### src/rtl/mem_burst_master.sv
// mem_burst_master: burst initiator for a single-port synchronous memory.
// A client command (read or write, start address, length minus one) is taken over a
// valid/ready handshake. The block then steps through consecutive memory addresses.
// Write beats come in on a wr_valid/wr_ready stream. Read beats go out on a
// rd_valid/rd_ready stream.
//
// Ports:
//   CLK, RESET                 clock, asynchronous active-high reset
//   cmd_valid/cmd_ready        command handshake; cmd_rw (1=write), cmd_addr, cmd_len
//   wr_data/wr_valid/wr_ready  write beat stream
//   rd_data/rd_valid/rd_ready  read beat stream (rd_data registered)
//   busy                       high whenever the FSM is not idle
//   done                       one-cycle pulse after the last beat of a burst
//   mem_valid/mem_rw/mem_addr/mem_din  memory request; mem_dout  memory read data
//                                      (registered by memory)
module mem_burst_master #(
  parameter int unsigned AW = 8,
  parameter int unsigned DW = 32,
  parameter int unsigned LW = 4
) (
  input  logic          CLK,
  input  logic          RESET,
  input  logic          cmd_valid,
  output logic          cmd_ready,
  input  logic          cmd_rw,
  input  logic [AW-1:0] cmd_addr,
  input  logic [LW-1:0] cmd_len,
  input  logic [DW-1:0] wr_data,
  input  logic          wr_valid,
  output logic          wr_ready,
  output logic [DW-1:0] rd_data,
  output logic          rd_valid,
  input  logic          rd_ready,
  output logic          busy,
  output logic          done,
  output logic          mem_valid,
  output logic          mem_rw,
  output logic [AW-1:0] mem_addr,
  output logic [DW-1:0] mem_din,
  input  logic [DW-1:0] mem_dout
);

  typedef enum logic [2:0] {
    StIdle,
    StWrite,
    StRead,
    StReadWait,
    StReadHold,
    StDone
  } state_e;

  state_e        state_q;
  logic [AW-1:0] cur_addr_q;
  logic [LW-1:0] remaining_q;
  logic [DW-1:0] rd_data_q;
  logic          rd_valid_q;
  logic          done_q;

  always_ff @(posedge CLK or posedge RESET) begin
    if (RESET) begin
      state_q     <= StIdle;
      cur_addr_q  <= '0;
      remaining_q <= '0;
      rd_data_q   <= '0;
      rd_valid_q  <= 1'b0;
      done_q      <= 1'b0;
    end else begin
      done_q <= 1'b0;
      case (state_q)
        StIdle: begin
          if (cmd_valid) begin
            cur_addr_q  <= cmd_addr;
            remaining_q <= cmd_len;
            state_q     <= cmd_rw ? StWrite : StRead;
          end
        end
        StWrite: begin
          // The memory captures the beat on this same edge.
          if (wr_valid) begin
            if (remaining_q == '0) begin
              state_q <= StDone;
              done_q  <= 1'b1;
            end else begin
              // Address wraps modulo 2**AW inside a burst.
              cur_addr_q  <= cur_addr_q + AW'(1);
              remaining_q <= remaining_q - LW'(1);
            end
          end
        end
        StRead: begin
          state_q <= StReadWait;
        end
        StReadWait: begin
          // mem_dout carries the word addressed on the previous edge.
          rd_data_q  <= mem_dout;
          rd_valid_q <= 1'b1;
          state_q    <= StReadHold;
        end
        StReadHold: begin
          if (rd_ready) begin
            rd_valid_q <= 1'b0;
            if (remaining_q == '0) begin
              state_q <= StDone;
              done_q  <= 1'b1;
            end else begin
              cur_addr_q  <= cur_addr_q + AW'(1);
              remaining_q <= remaining_q - LW'(1);
              state_q     <= StRead;
            end
          end
        end
        StDone: begin
          state_q <= StIdle;
        end
        default: begin
          state_q <= StIdle;
        end
      endcase
    end
  end

  // Memory request is combinational from state so that a write beat reaches the
  // memory in the cycle it is offered, and reset removes it immediately.
  assign cmd_ready = (state_q == StIdle);
  assign wr_ready  = (state_q == StWrite);
  assign busy      = (state_q != StIdle);
  assign done      = done_q;
  assign rd_data   = rd_data_q;
  assign rd_valid  = rd_valid_q;
  assign mem_valid = ((state_q == StWrite) && wr_valid) || (state_q == StRead);
  assign mem_rw    = (state_q == StWrite);
  assign mem_addr  = cur_addr_q;
  assign mem_din   = (state_q == StWrite) ? wr_data : '0;

endmodule
### config.mk
export PLATFORM = asap7
export DESIGN_NAME = mem_burst_master
export DESIGN_NICKNAME = d
export VERILOG_FILES = /design/src/rtl/mem_burst_master.sv
export SDC_FILE = /design/constraint.sdc
export NUM_CORES = 1
export LEC_CHECK = 0
export ABC_AREA = 1
export CELL_PAD_IN_SITES_DETAIL_PLACEMENT = 1
export CELL_PAD_IN_SITES_GLOBAL_PLACEMENT = 1
export CORE_ASPECT_RATIO = 1.5
export CORE_UTILIZATION = 45
export CORNER = BC
export CTS_CLUSTER_SIZE = 24
export DETAILED_ROUTE_END_ITERATION = 8
export DONT_BUFFER_PORTS = 1
export GPL_TIMING_DRIVEN = 0
export HOLD_SLACK_MARGIN = 3.0
export PLACE_DENSITY_LB_ADDON = 0.12
export SLEW_MARGIN = 20
export SYNTH_ARGS = -nofsm -noshare
export SYNTH_HDL_FRONTEND = slang
export SYNTH_SLANG_ARGS = --single-unit
### constraint.sdc
# times in ps, capacitances in fF
create_clock -name CLK -period 231 [get_ports CLK]
set_input_delay 34.65 -clock CLK [delete_from_list [all_inputs] [get_ports CLK]]
set_output_delay 34.65 -clock CLK [all_outputs]
set_load 3 [all_outputs]
# Word level (Yosys, flattened, before mapping)
# Index checks and enable logic that the tools add are counted.
[totals]
regBits = 49
[classes]
n_eq_ne = 8
add_sub_neg = 2
n_mux = 24
n_reduce_logical = 10
[op_table]
columns = ["cell", "n"]
rows = [
  ["2-to-1 mux 32 bit", 1],
  ["2-to-1 mux 8 bit", 4],
  ["case mux 8 bit (3 select lines)", 1],
  ["2-to-1 mux 4 bit", 4],
  ["2-to-1 mux 3 bit", 5],
  ["case mux 3 bit (5 select lines)", 1],
  ["case mux 4 bit (3 select lines)", 1],
  ["adder 8 x 1 -> 8 bit (second input constant)", 1],
  ["AND reduction 4 bit", 2],
  ["equality test 3 x 2 -> 1 bit (second input constant)", 2],
  ["inequality test 2 bit (second input constant)", 3],
  ["nonzero test 3 bit", 2],
  ["logical NOT 4 bit", 1],
  ["2-to-1 mux 1 bit", 4],
  ["case mux 1 bit (2 select lines)", 2],
  ["subtractor 4 x 1 -> 4 bit (second input constant)", 1],
  ["equality test 3 x 1 -> 1 bit (second input constant)", 1],
  ["equality test 3 bit (second input constant)", 1],
  ["logical NOT 3 bit", 1],
  ["2-to-1 mux 2 bit", 1],
  ["inequality test 2 x 1 -> 1 bit (second input constant)", 1],
  ["AND reduction 2 bit", 1],
  ["nonzero test 2 bit", 1],
  ["logical AND 1 bit", 1],
  ["logical OR 1 bit", 1],
]

# Longest topological paths before layout
# Gate-level depths: netlist of the first run.
[logic_depth]
word_depth = 4
mapped_depth = 9

# Worst setup path after synthesis of the first run
# OpenSTA, ideal clock, no wires.
[synth_path]
kind = "register -> register"
startpoint = "reg state_q[0]"
endpoint = "reg cur_addr_q[0], in the netlist mem_addr[0]"
synth_period_minus_slack_ps = 204.8
path_stages_with_launch = 9
arrival_time_ps = 189.8
path_slack_ps = 26.2
setup_time_ps = 15.0
n_path_buf = 0
path_cell_list = "DFFASRHQNx1 > INVx3 > NAND3x2 > INVx5 > NOR2x2 > OAI21x1 > NOR2x2 > NAND2x1 > NAND2x1"
[synth_via]
elab_chain_cells = 3
word_cells_on_any_way = 9
cone_classes = "eq/ne: 5; mux: 1; reduce/logical: 3"
[synth_lines]
columns = ["element", "line", "source"]
rows = [
  ["from (decl)", "52", "state_e state_q;"],
  ["from (signal assigned)", "61", "state_q <= StIdle;"],
  ["from (signal assigned)", "74", "state_q <= cmd_rw ? StWrite : StRead;"],
  ["from (signal assigned)", "81", "state_q <= StDone;"],
  ["equality test 3 x 1 -> 1 bit (*)", "-", ""],
  ["via mem_rw", "37", "output logic mem_rw,"],
  ["inequality test 2 bit (no line) / nonzero test 3 bit (equally long branches)", "-", ""],
  ["AND reduction 4 bit (no line)", "-", ""],
  ["to (signal assigned)", "72", "cur_addr_q <= cmd_addr;"],
  ["to (signal assigned)", "85", "cur_addr_q <= cur_addr_q + AW'(1);"],
  ["to (signal assigned)", "106", "cur_addr_q <= cur_addr_q + AW'(1);"],
  ["to (decl)", "53", "logic [AW-1:0] cur_addr_q;"],
]
# Mark *: on every way through the listed nets, which the timed path passes. The rest lies on a longest branch.
# A chain may end at the register's enable or synchronous reset.

# Worst setup path in the final report of the first run
[layout_path]
startpoint = "reg state_q[2]"
endpoint = "out mem_din[28]"
[layout_via]
elab_chain_cells = 2
[layout_lines]
columns = ["element", "line", "source"]
rows = [
  ["equality test 3 x 1 -> 1 bit", "133", "assign mem_din = (state_q == StWrite) ? wr_data : '0;"],
  ["2-to-1 mux 32 bit", "133", ""],
  ["to (decl)", "39", "output logic [DW-1:0] mem_din,"],
]
# Every way passes these cells.

==> metrics.yaml, run 1 <==
port_buffers: 0
peakVddDrop_uv: 7730
vias: 3345
setup_viol: 0
clkTransAtPathRegs_ps: 23
seq_area_frac_synth_pct: 42.5
p_per_area_nw_per_um2: 41800
syn_area_um2: 43.7
p_total_w: 0.00221
numCtsBuffers: 5
root_buffer: "BUFx4"
dp.cells: 474
synth-seq-cells: 49
drt_iter0_drc: 49
pin_count: 161
clockBufferDepth: 2
fin_tns_setup_ps: 0
drive_gt1_share_pct: 23.8
hold_class: "in -> async"
cp-end-kind: "output pin"
track_usage_pct: 9.58
regToRegSetupSlack_ps: 10
power.leakage_nw: 26.0
status: "complete, no violations"
yosysWarnings: 1
netlist_top_cells_count: "71 x AND3x1, 55 x INVx1, 49 x DFFASRHQNx1"
critPathArrivalTime_ps: 189
finClkSkew_ps: 3.31
final_core_utilization_pct: 55.7
grt_pass1_vias: 3393
detail-route-antenna-nets: 0
dp_hpwl_um: 863
ys.flop_type: "DFFASRHQNx1"
yosysMostFrequentCell: "AND3x1"
fin_cells: 530
clock.fmax_mhz: 4480
cts_tree: "done"
critical_path_class: "reg -> out"
synth_top_area_share_pct: 42.5
max_cap_violations: 0
syn_inst: 338
die_w_um: 10.0
crit_fanout: 10
rsz0062_at_grt: "no"
maxSlewViolCount: 0
final.period_utilization_pct: 96.6
drc_errors: 0
place.gp.congestion: 0.573
yosysTopAreaCell: "DFFASRHQNx1"
r2r_end: "mem_addr[1]$_DFFE_PP0P_"
grt_max_degree: 50
rows: 44
synth_cell_types: 24
avgViaCountPerCell: 6.31
synth_area_leaders: "DFFASRHQNx1 42%, AND3x1 14%, AO21x1 7.8%"
final_net_count: 523
required_ps: 196
cts-htree-levels: 2
wl_per_cell_um: 2.09
dr.pass1.iters: 2
wirelength_um: 1110
dieArea_um2: 141
relSlewSlack_pct: 48.0
synthArstFlopShare_pct: 100
grt_overflow: 0
min_period_ps: 223
hold_violations: 0
worst_pin_slew_ps: 166
initial_core_util_pct: 46.1
cts.sinks: 49
area_delta_synth_final_pct: 21.0
avgSynthCellArea_um2: 0.129
setup.worst_path.start_class: "flip-flop"
core_area_um2: 94.9
antennaDiodeCount: 0
reg2reg_depth: 9
reg2reg_from: "state_q[0]$_DFFE_PP0P_"
die_h_um: 14.1
clock_latency_ps: 45
grt_pass1_wl_um: 1710
==> stage by stage <==
step / hold WS (ps) / worst slack [ps] / area, µm²
floorplan: 37.1 / 26.2 / 45.8
global placement: 38.8 / 4.08 / 48.4
detailed placement: 38.7 / 0.662 / 48.4
CTS: 3.27 / 6.74 / 52.9
global route: 7.43 / 0.298 / 52.9
finish: 6.43 / 7.79 / 52.9
==> sequential cells by signal, indices dropped and copies added, names as in the netlist <==
signal and cells:
done 1, mem_addr 8, rd_data 32, rd_valid 1, remaining_q 4, state_q 3
==> worst max path at each step <==
| stage | startpoint | to | slack (ps) | cells after the start |
|---|---|---|---|---|
| floorplan | state_q[0]$_DFFE_PP0P_ | mem_addr[0]$_DFFE_PP0P_ | 26 | 8 |
| global route | state_q[0]$_DFFE_PP0P_ | mem_addr[1]$_DFFE_PP0P_ | 0.3 | 9 |
| CTS | state_q[2]$_DFFE_PP0P_ | mem_din[13] | 7 | 5 |
| global placement | state_q[0]$_DFFE_PP0P_ | mem_addr[0]$_DFFE_PP0P_ | 4 | 8 |
| detailed placement | state_q[0]$_DFFE_PP0P_ | mem_addr[1]$_DFFE_PP0P_ | 0.7 | 8 |
| finish | state_q[2]$_DFFE_PP0P_ | mem_din[28] | 8 | 5 |
==> where the power goes <==
| part | switching, W | internal, W | leakage (nW) | total, W |
|---|---|---|---|---|
| clock network | 0.000116 | 0.0000626 | 0.609 | 0.000179 |
| registers | 0.0000702 | 0.000503 | 5.48 | 0.000573 |
| logic | 0.000957 | 0.000505 | 20.0 | 0.00146 |
==> critical path, cell delays in order (launching register included) <==
cell and delay, ps:
DFFASRHQNx1 45, BUFx6f 18, INVx2 14, NOR2x2 14, BUFx3 21, AND3x1 28
==> kinds of logic (layout without fill, tap and decap cells) <==
kind of cell / count (synthesis) / in the layout / share of synthesized area, %
and+or+nand+nor: 129 / 129 / 27.9
buffers and inverters: 78 / 134 / 9.67
AOI/OAI and AO/OA: 71 / 71 / 16.2
DFF: 49 / 49 / 42.5
xor gates and xnor gates: 10 / 10 / 3.67
other: 1 / 49 / 0.100
==> layout by cell type, fill, tap and decap left out, drive strengths merged <==
| master | synthesis | final |
|---|---|---|
| AOI21 | 6 | 6 |
| AND2 | 2 | 2 |
| INV | 59 | 62 |
| DFFASRHQN | 49 | 49 |
| NOR2 | 14 | 14 |
| OA21 | 4 | 4 |
| AO21 | 39 | 39 |
| NAND3 | 2 | 2 |
| NOR3 | 3 | 3 |
| TIEHI | 1 | 49 |
| OAI21 | 22 | 22 |
| XOR2 | 9 | 9 |
| NAND2 | 36 | 36 |
| AND4 | 1 | 1 |
| BUF | 19 | 72 |
| XNOR2 | 1 | 1 |
| AND3 | 71 | 71 |
==> final cells by class <==
cell class                      count  area, µm²
Timing Repair Buffer               48       3.59
Clock buffer                        5      0.510
Fill cell                         729       42.0
Buffer                             19       1.59
Inverter                           59       2.71
Sequential cell                    49       18.6
Tap cell                           88       2.57
Clock inverter                      3      0.292
Multi-Input combinational cell    210       21.0
Tie cell                           49       2.14
==> metal layers <==
metal | GRT usage, % | up-vias | wire [µm]
M1 | - | 1239 | -
M3 | 20.6 | 259 | 550
M5 | 5.07 | 0 | 100
M4 | 3.93 | 106 | 127
M6 | 0 | 0 | 0
M7 | 0 | - | 0
M2 | 17.2 | 1741 | 332
==> what timing repair did <==
item / CTS / global route
hold buffers: 45 / 1
endpoints found under the hold margin: 46 / 1
setup endpoints to repair: 37 / 0
setup buffers: 2 / 0
gates resized for setup: 5 / 0
No activity file was read; power rests on OpenSTA's default activity.
==> run 2: changes to the inputs <==
Settings changed: MAX_ROUTING_LAYER set to M5.
==> run 2 against run 1 <==
Worst hold slack better by 1.1 ps; power hardly changed; maximum frequency hardly changed; first-iteration DRC count is 20% lower; global-route usage is 2.9 points higher; largest cell class unchanged; via count is 0.45% lower; flip-flop and latch count stayed put; count of clock-buffer cells in the layout stayed put; sequential share of layout area stayed put; die area stayed put; core utilization stayed put.
==> metrics.yaml, run 2 (synthesis results as in run 1) <==
setup_viol: 0
die_w_um: 10.0
drc_errors: 0
drive_gt1_share_pct: 23.8
crit_slowest_cell: "DFFASRHQNx1"
wirelength_um: 1110
fin_tns_setup_ps: 0
worst_pin_slew_ps: 165
final_common_cell: "AND3x1"
clkTransAtPathRegs_ps: 23
crit_fanout: 10
cts-htree-levels: 2
setup_ws_ps: 7.84
vias: 3330
clock.fmax_mhz: 4480
grt_max_degree: 50
drt_iter0_drc: 39
core_area_um2: 94.9
track_usage_pct: 12.5
p_sw_w: 0.00114
dieArea_um2: 141
required_ps: 196
maxSlewViolCount: 0
port_buffers: 0
path_cells: "BUFx6f -> INVx2 -> NOR2x2 -> BUFx3 -> AND3x1"
clock_latency_ps: 45
dr.pass1.iters: 3
p_total_w: 0.00221
hold_class: "in -> async"
wl_m4_um: 124
cp_top_family: "buffers and inverters"
crit_start: "state_q[2]$_DFFE_PP0P_"
clockBufferDepth: 2
pin_count: 161
finClkSkew_ps: 3.33
cts_tree: "done"
avgViaCountPerCell: 6.28
hold_violations: 0
status: "complete, no violations"
fillers: 729
grt_pass1_wl_um: 1720
p_per_area_nw_per_um2: 41800
min_period_ps: 223
max_cap_violations: 0
critPathArrivalTime_ps: 189
detail-route-antenna-nets: 0
grt_pass1_vias: 3379
cp-end-kind: "output pin"
antennaDiodeCount: 0
final.period_utilization_pct: 96.6
dpl_worst_slack_ps: 0.551
area_delta_synth_final_pct: 21.0
die_h_um: 14.1
cts.sinks: 49
power.share.clock_pct: 8.1
cpPeakStageDelay_ps: 45
comb_power_share_pct: 66.0
rows: 44
critPathBufInv: 3
peakVddDrop_uv: 7730
numCtsBuffers: 5
dp_hpwl_um: 863
power.leakage_nw: 26.0
wl_m2_um: 332
swShare_pct: 51.7
final_cell_mix: "71 x AND3x1, 59 x BUFx2, 54 x INVx1"
critical_path_class: "reg -> out"
wl_per_cell_um: 2.09
grt_overflow: 0
largest_reg_flops: 32
root_buffer: "BUFx4"
rsz0062_at_grt: "no"
reg2reg_from: "state_q[0]$_DFFE_PP0P_"
pwr-share-seq_pct: 25.9
relSlewSlack_pct: 48.3
initial_core_util_pct: 46.1
final_net_count: 523
setup.worst_path.start_class: "flip-flop"
intPower_w: 0.00107
wl_m3_um: 547
place.gp.congestion: 0.602
[run 2: path summary, 6_finish.rpt]
check / end / slack, ps / cells after the start
worst max register to register: mem_addr[1]$_DFFE_PP0P_ / 10 / 9
max in group asynchronous: rd_data[20]$_DFFE_PP0P_ / 188 / 1
worst min register to register: rd_valid$_DFFE_PP0P_ / 39 / 1
worst max-delay path: mem_din[28] / 8 / 5
worst min-delay path: mem_addr[0]$_DFFE_PP0P_ / 8 / 1
min in group CLK: state_q[0]$_DFFE_PP0P_ / 9 / 3
[run 2: final cells by class]
| class | count | area (µm²) | area share, % |
|---|---|---|---|
| clock buffer | 5 | 0.510 | 0.964 |
| sequential | 49 | 18.6 | 35.1 |
| inverter | 59 | 2.71 | 5.12 |
| tie | 49 | 2.14 | 4.05 |
| timing repair buffer | 48 | 3.59 | 6.78 |
| tap | 88 | 2.57 | 4.85 |
| multi-input combinational | 210 | 21.0 | 39.6 |
| clock inverter | 3 | 0.292 | 0.551 |
| buffer | 19 | 1.59 | 3.00 |
[run 2: power by group through the flow]
stage	clock network [W]	logic (W)	registers (W)
after floorplan	0	0.00129	0.000581
final	0.000179	0.00146	0.000573
after detailed placement	0	0.00142	0.000590
after CTS	0.000183	0.00147	0.000574
after global placement	0	0.00140	0.000587
after global routing	0.000191	0.00153	0.000580
[run 2: through the flow]
step | std cells | hold WS [ps] | util (%) | area, µm²
final | 530 | 7.54 | 55.7 | 52.9
after CTS | 529 | 3.26 | 55.7 | 52.9
after global placement | 474 | 38.8 | 51.0 | 48.4
after floorplan | 386 | 37.1 | - | 45.8
after global routing | 530 | 7.42 | 55.7 | 52.9
after detailed placement | 474 | 38.7 | 51.0 | 48.4
[run 2: timing repair]
action / 4_1_cts / 5_1_grt
hold buffers: 45 / 1
resized for setup: 5 / 0
endpoints found under the setup margin: 37 / 0
setup buffers: 2 / 0
endpoints found under the hold margin: 46 / 1
[run 2: layer usage]
metal  GRT usage (%)  up-vias  share of wire, %
M1                 -     1239                 -
M7                 -        -                 0
M2              17.2     1717                30
M3              20.3      264                49
M6                 -        0                 0
M4              4.08      110                11
M5              5.43        0               9.5
[run 2: worst register-to-register path, delay by kind of cell (launching register included)]
family          cells  stage delay, ps
buf+inv             3              42
flops               1              45
simple gates        5              94
compound gates      1              29
==> run 3: changes to the inputs <==
Clock period 231 ps to 210 ps, I/O delays scaled along.
==> run 3 against run 2 <==
The flow now finishes with violations (negative setup slack); global-route usage increased by 0.39 points; register-to-register slack worse by 3 ps; clock skew down 0.079 ps; sequential power rose by 10%; flip-flop and latch count unchanged; sequential share of layout area is 3.2 points lower; largest power group unchanged.
==> metrics.yaml, run 3 (synthesis results as in run 1) <==
failed_checks: "negative setup slack"
cpPeakStageDelay_ps: 45
setup_ws_ps: -1.87
place.gp.congestion: 0.602
clockBufferDepth: 2
largest_reg_flops: 32
path_cells: "BUFx6f -> NAND2x2 -> NOR2x1 -> INVx1"
dieArea_um2: 141
initial_core_util_pct: 46.1
avgViaCountPerCell: 6.18
cp_top_family: "simple AND/OR/NAND/NOR gates"
wl_m2_um: 365
hold_violations: 0
wirelength_um: 1220
crit_fanout: 8
crit_slowest_cell: "DFFASRHQNx1"
antennaDiodeCount: 0
dr.pass1.iters: 3
die_h_um: 14.1
relSlewSlack_pct: 48.8
area_delta_synth_final_pct: 32.9
core_area_um2: 94.9
pin_count: 161
maxSlewViolCount: 0
drt_iter0_drc: 54
dp.cells: 474
die_w_um: 10.0
cp.depth: 4
cts_tree: "done"
peakVddDrop_uv: 9390
setup.worst_path.start_class: "flip-flop"
root_buffer: "BUFx4"
final.period_utilization_pct: 101
cp-end-kind: "output pin"
wl_m3_um: 617
port_buffers: 0
final_core_utilization_pct: 61.2
p_per_area_nw_per_um2: 46600
dpl_cell_area_um2: 48.4
drive_gt1_share_pct: 33.5
numCtsBuffers: 5
hold_class: "in -> async"
final_common_cell: "BUFx2"
critical_path_class: "reg -> out"
clock.fmax_mhz: 4720
dpl_worst_slack_ps: -20.4
required_ps: 179
dp_hpwl_um: 863
grt_overflow: 0
final_cell_mix: "58 x BUFx2, 53 x INVx1, 49 x DFFASRHQNx1, 49 x TIEHIx1"
final_net_count: 535
cts.sinks: 49
grt_pass1_wl_um: 1760
power.leakage_nw: 31.2
rsz0062_at_grt: "yes"
reg2reg_depth: 9
grt_pass1_vias: 3444
wl_m4_um: 120
critPathArrivalTime_ps: 180
setup_viol: 12
critPathBufInv: 2
detail-route-antenna-nets: 0
worst_pin_slew_ps: 164
clock_latency_ps: 44
drc_errors: 0
cts-htree-levels: 2
grt_max_degree: 50
clkTransAtPathRegs_ps: 23
status: "finished, violations left"
fin_cells: 542
wl_per_cell_um: 2.25
min_period_ps: 212
finClkSkew_ps: 3.26
max_cap_violations: 0
rows: 44
whs_ps: 4.60
vias: 3351
fillers: 724
fin_area_um2: 58.1
track_usage_pct: 12.9
-- run 3: worst register-to-register path, delay by kind of cell, from the launching register on --
family	cells	stage delay [ps]
DFF	1	46
AOI/OAI and AO/OA	2	22
and+or+nand+nor	3	46
buffers and inverters	4	76
-- run 3: worst paths after layout --
check	from	end	slack, ps
setup reg to reg	state_q[2]$_DFFE_PP0P_	mem_addr[3]$_DFFE_PP0P_	7
max in group asynchronous	RESET	rd_data[31]$_DFFE_PP0P_	170
hold reg to reg	rd_valid$_DFFE_PP0P_	rd_valid$_DFFE_PP0P_	39
hold / removal	RESET	rd_data[29]$_DFFE_PP0P_	5
min in group CLK	cmd_rw	state_q[0]$_DFFE_PP0P_	5
setup / recovery	state_q[1]$_DFFE_PP0P_	busy	-2
-- run 3: area by class of cell --
type	count	area [µm²]	area share, %
multi-input combinational	211	24.7	42.4
sequential	49	18.6	31.9
timing repair buffer	59	4.78	8.22
inverter	59	2.78	4.79
tap	88	2.57	4.41
tie	49	2.14	3.69
buffer	19	1.84	3.16
clock buffer	5	0.510	0.878
clock inverter	3	0.292	0.502
-- run 3: power by group --
| group | total, W | switching (W) | internal (W) | leakage [nW] |
|---|---|---|---|---|
| Combinational | 0.00188 | 0.00114 | 0.000747 | 25.1 |
| Sequential | 0.000631 | 0.0000781 | 0.000553 | 5.48 |
| Clock | 0.000198 | 0.000129 | 0.0000689 | 0.609 |
| Total | 0.00271 | 0.00134 | 0.00137 | 31.2 |
-- run 3: per-stage QoR --
stage,TNS (ps),power [W]
after floorplan,0,0.00205
after global placement,-140,0.00219
after detailed placement,-169,0.00221
after CTS,-74.1,0.00259
after global routing,-195,0.00281
final,-9.29,0.00271
-- run 3: repair_timing --
item	in CTS	in global routing
resized for setup	57	35
setup buffers	7	3
gates cloned	2	2
hold endpoints to repair	47	0
endpoints found under the setup margin	47	35
pin swaps	5	3
hold buffers	46	0
-- run 3: metal layers --
layer	up-vias	GRT usage [%]	share of wire, %
M5	0	5.19	9.3
M1	1264	-	-
M7	-	-	0
M6	0	-	0
M4	104	4.02	9.9
M2	1757	17.9	30
M3	226	21.2	51
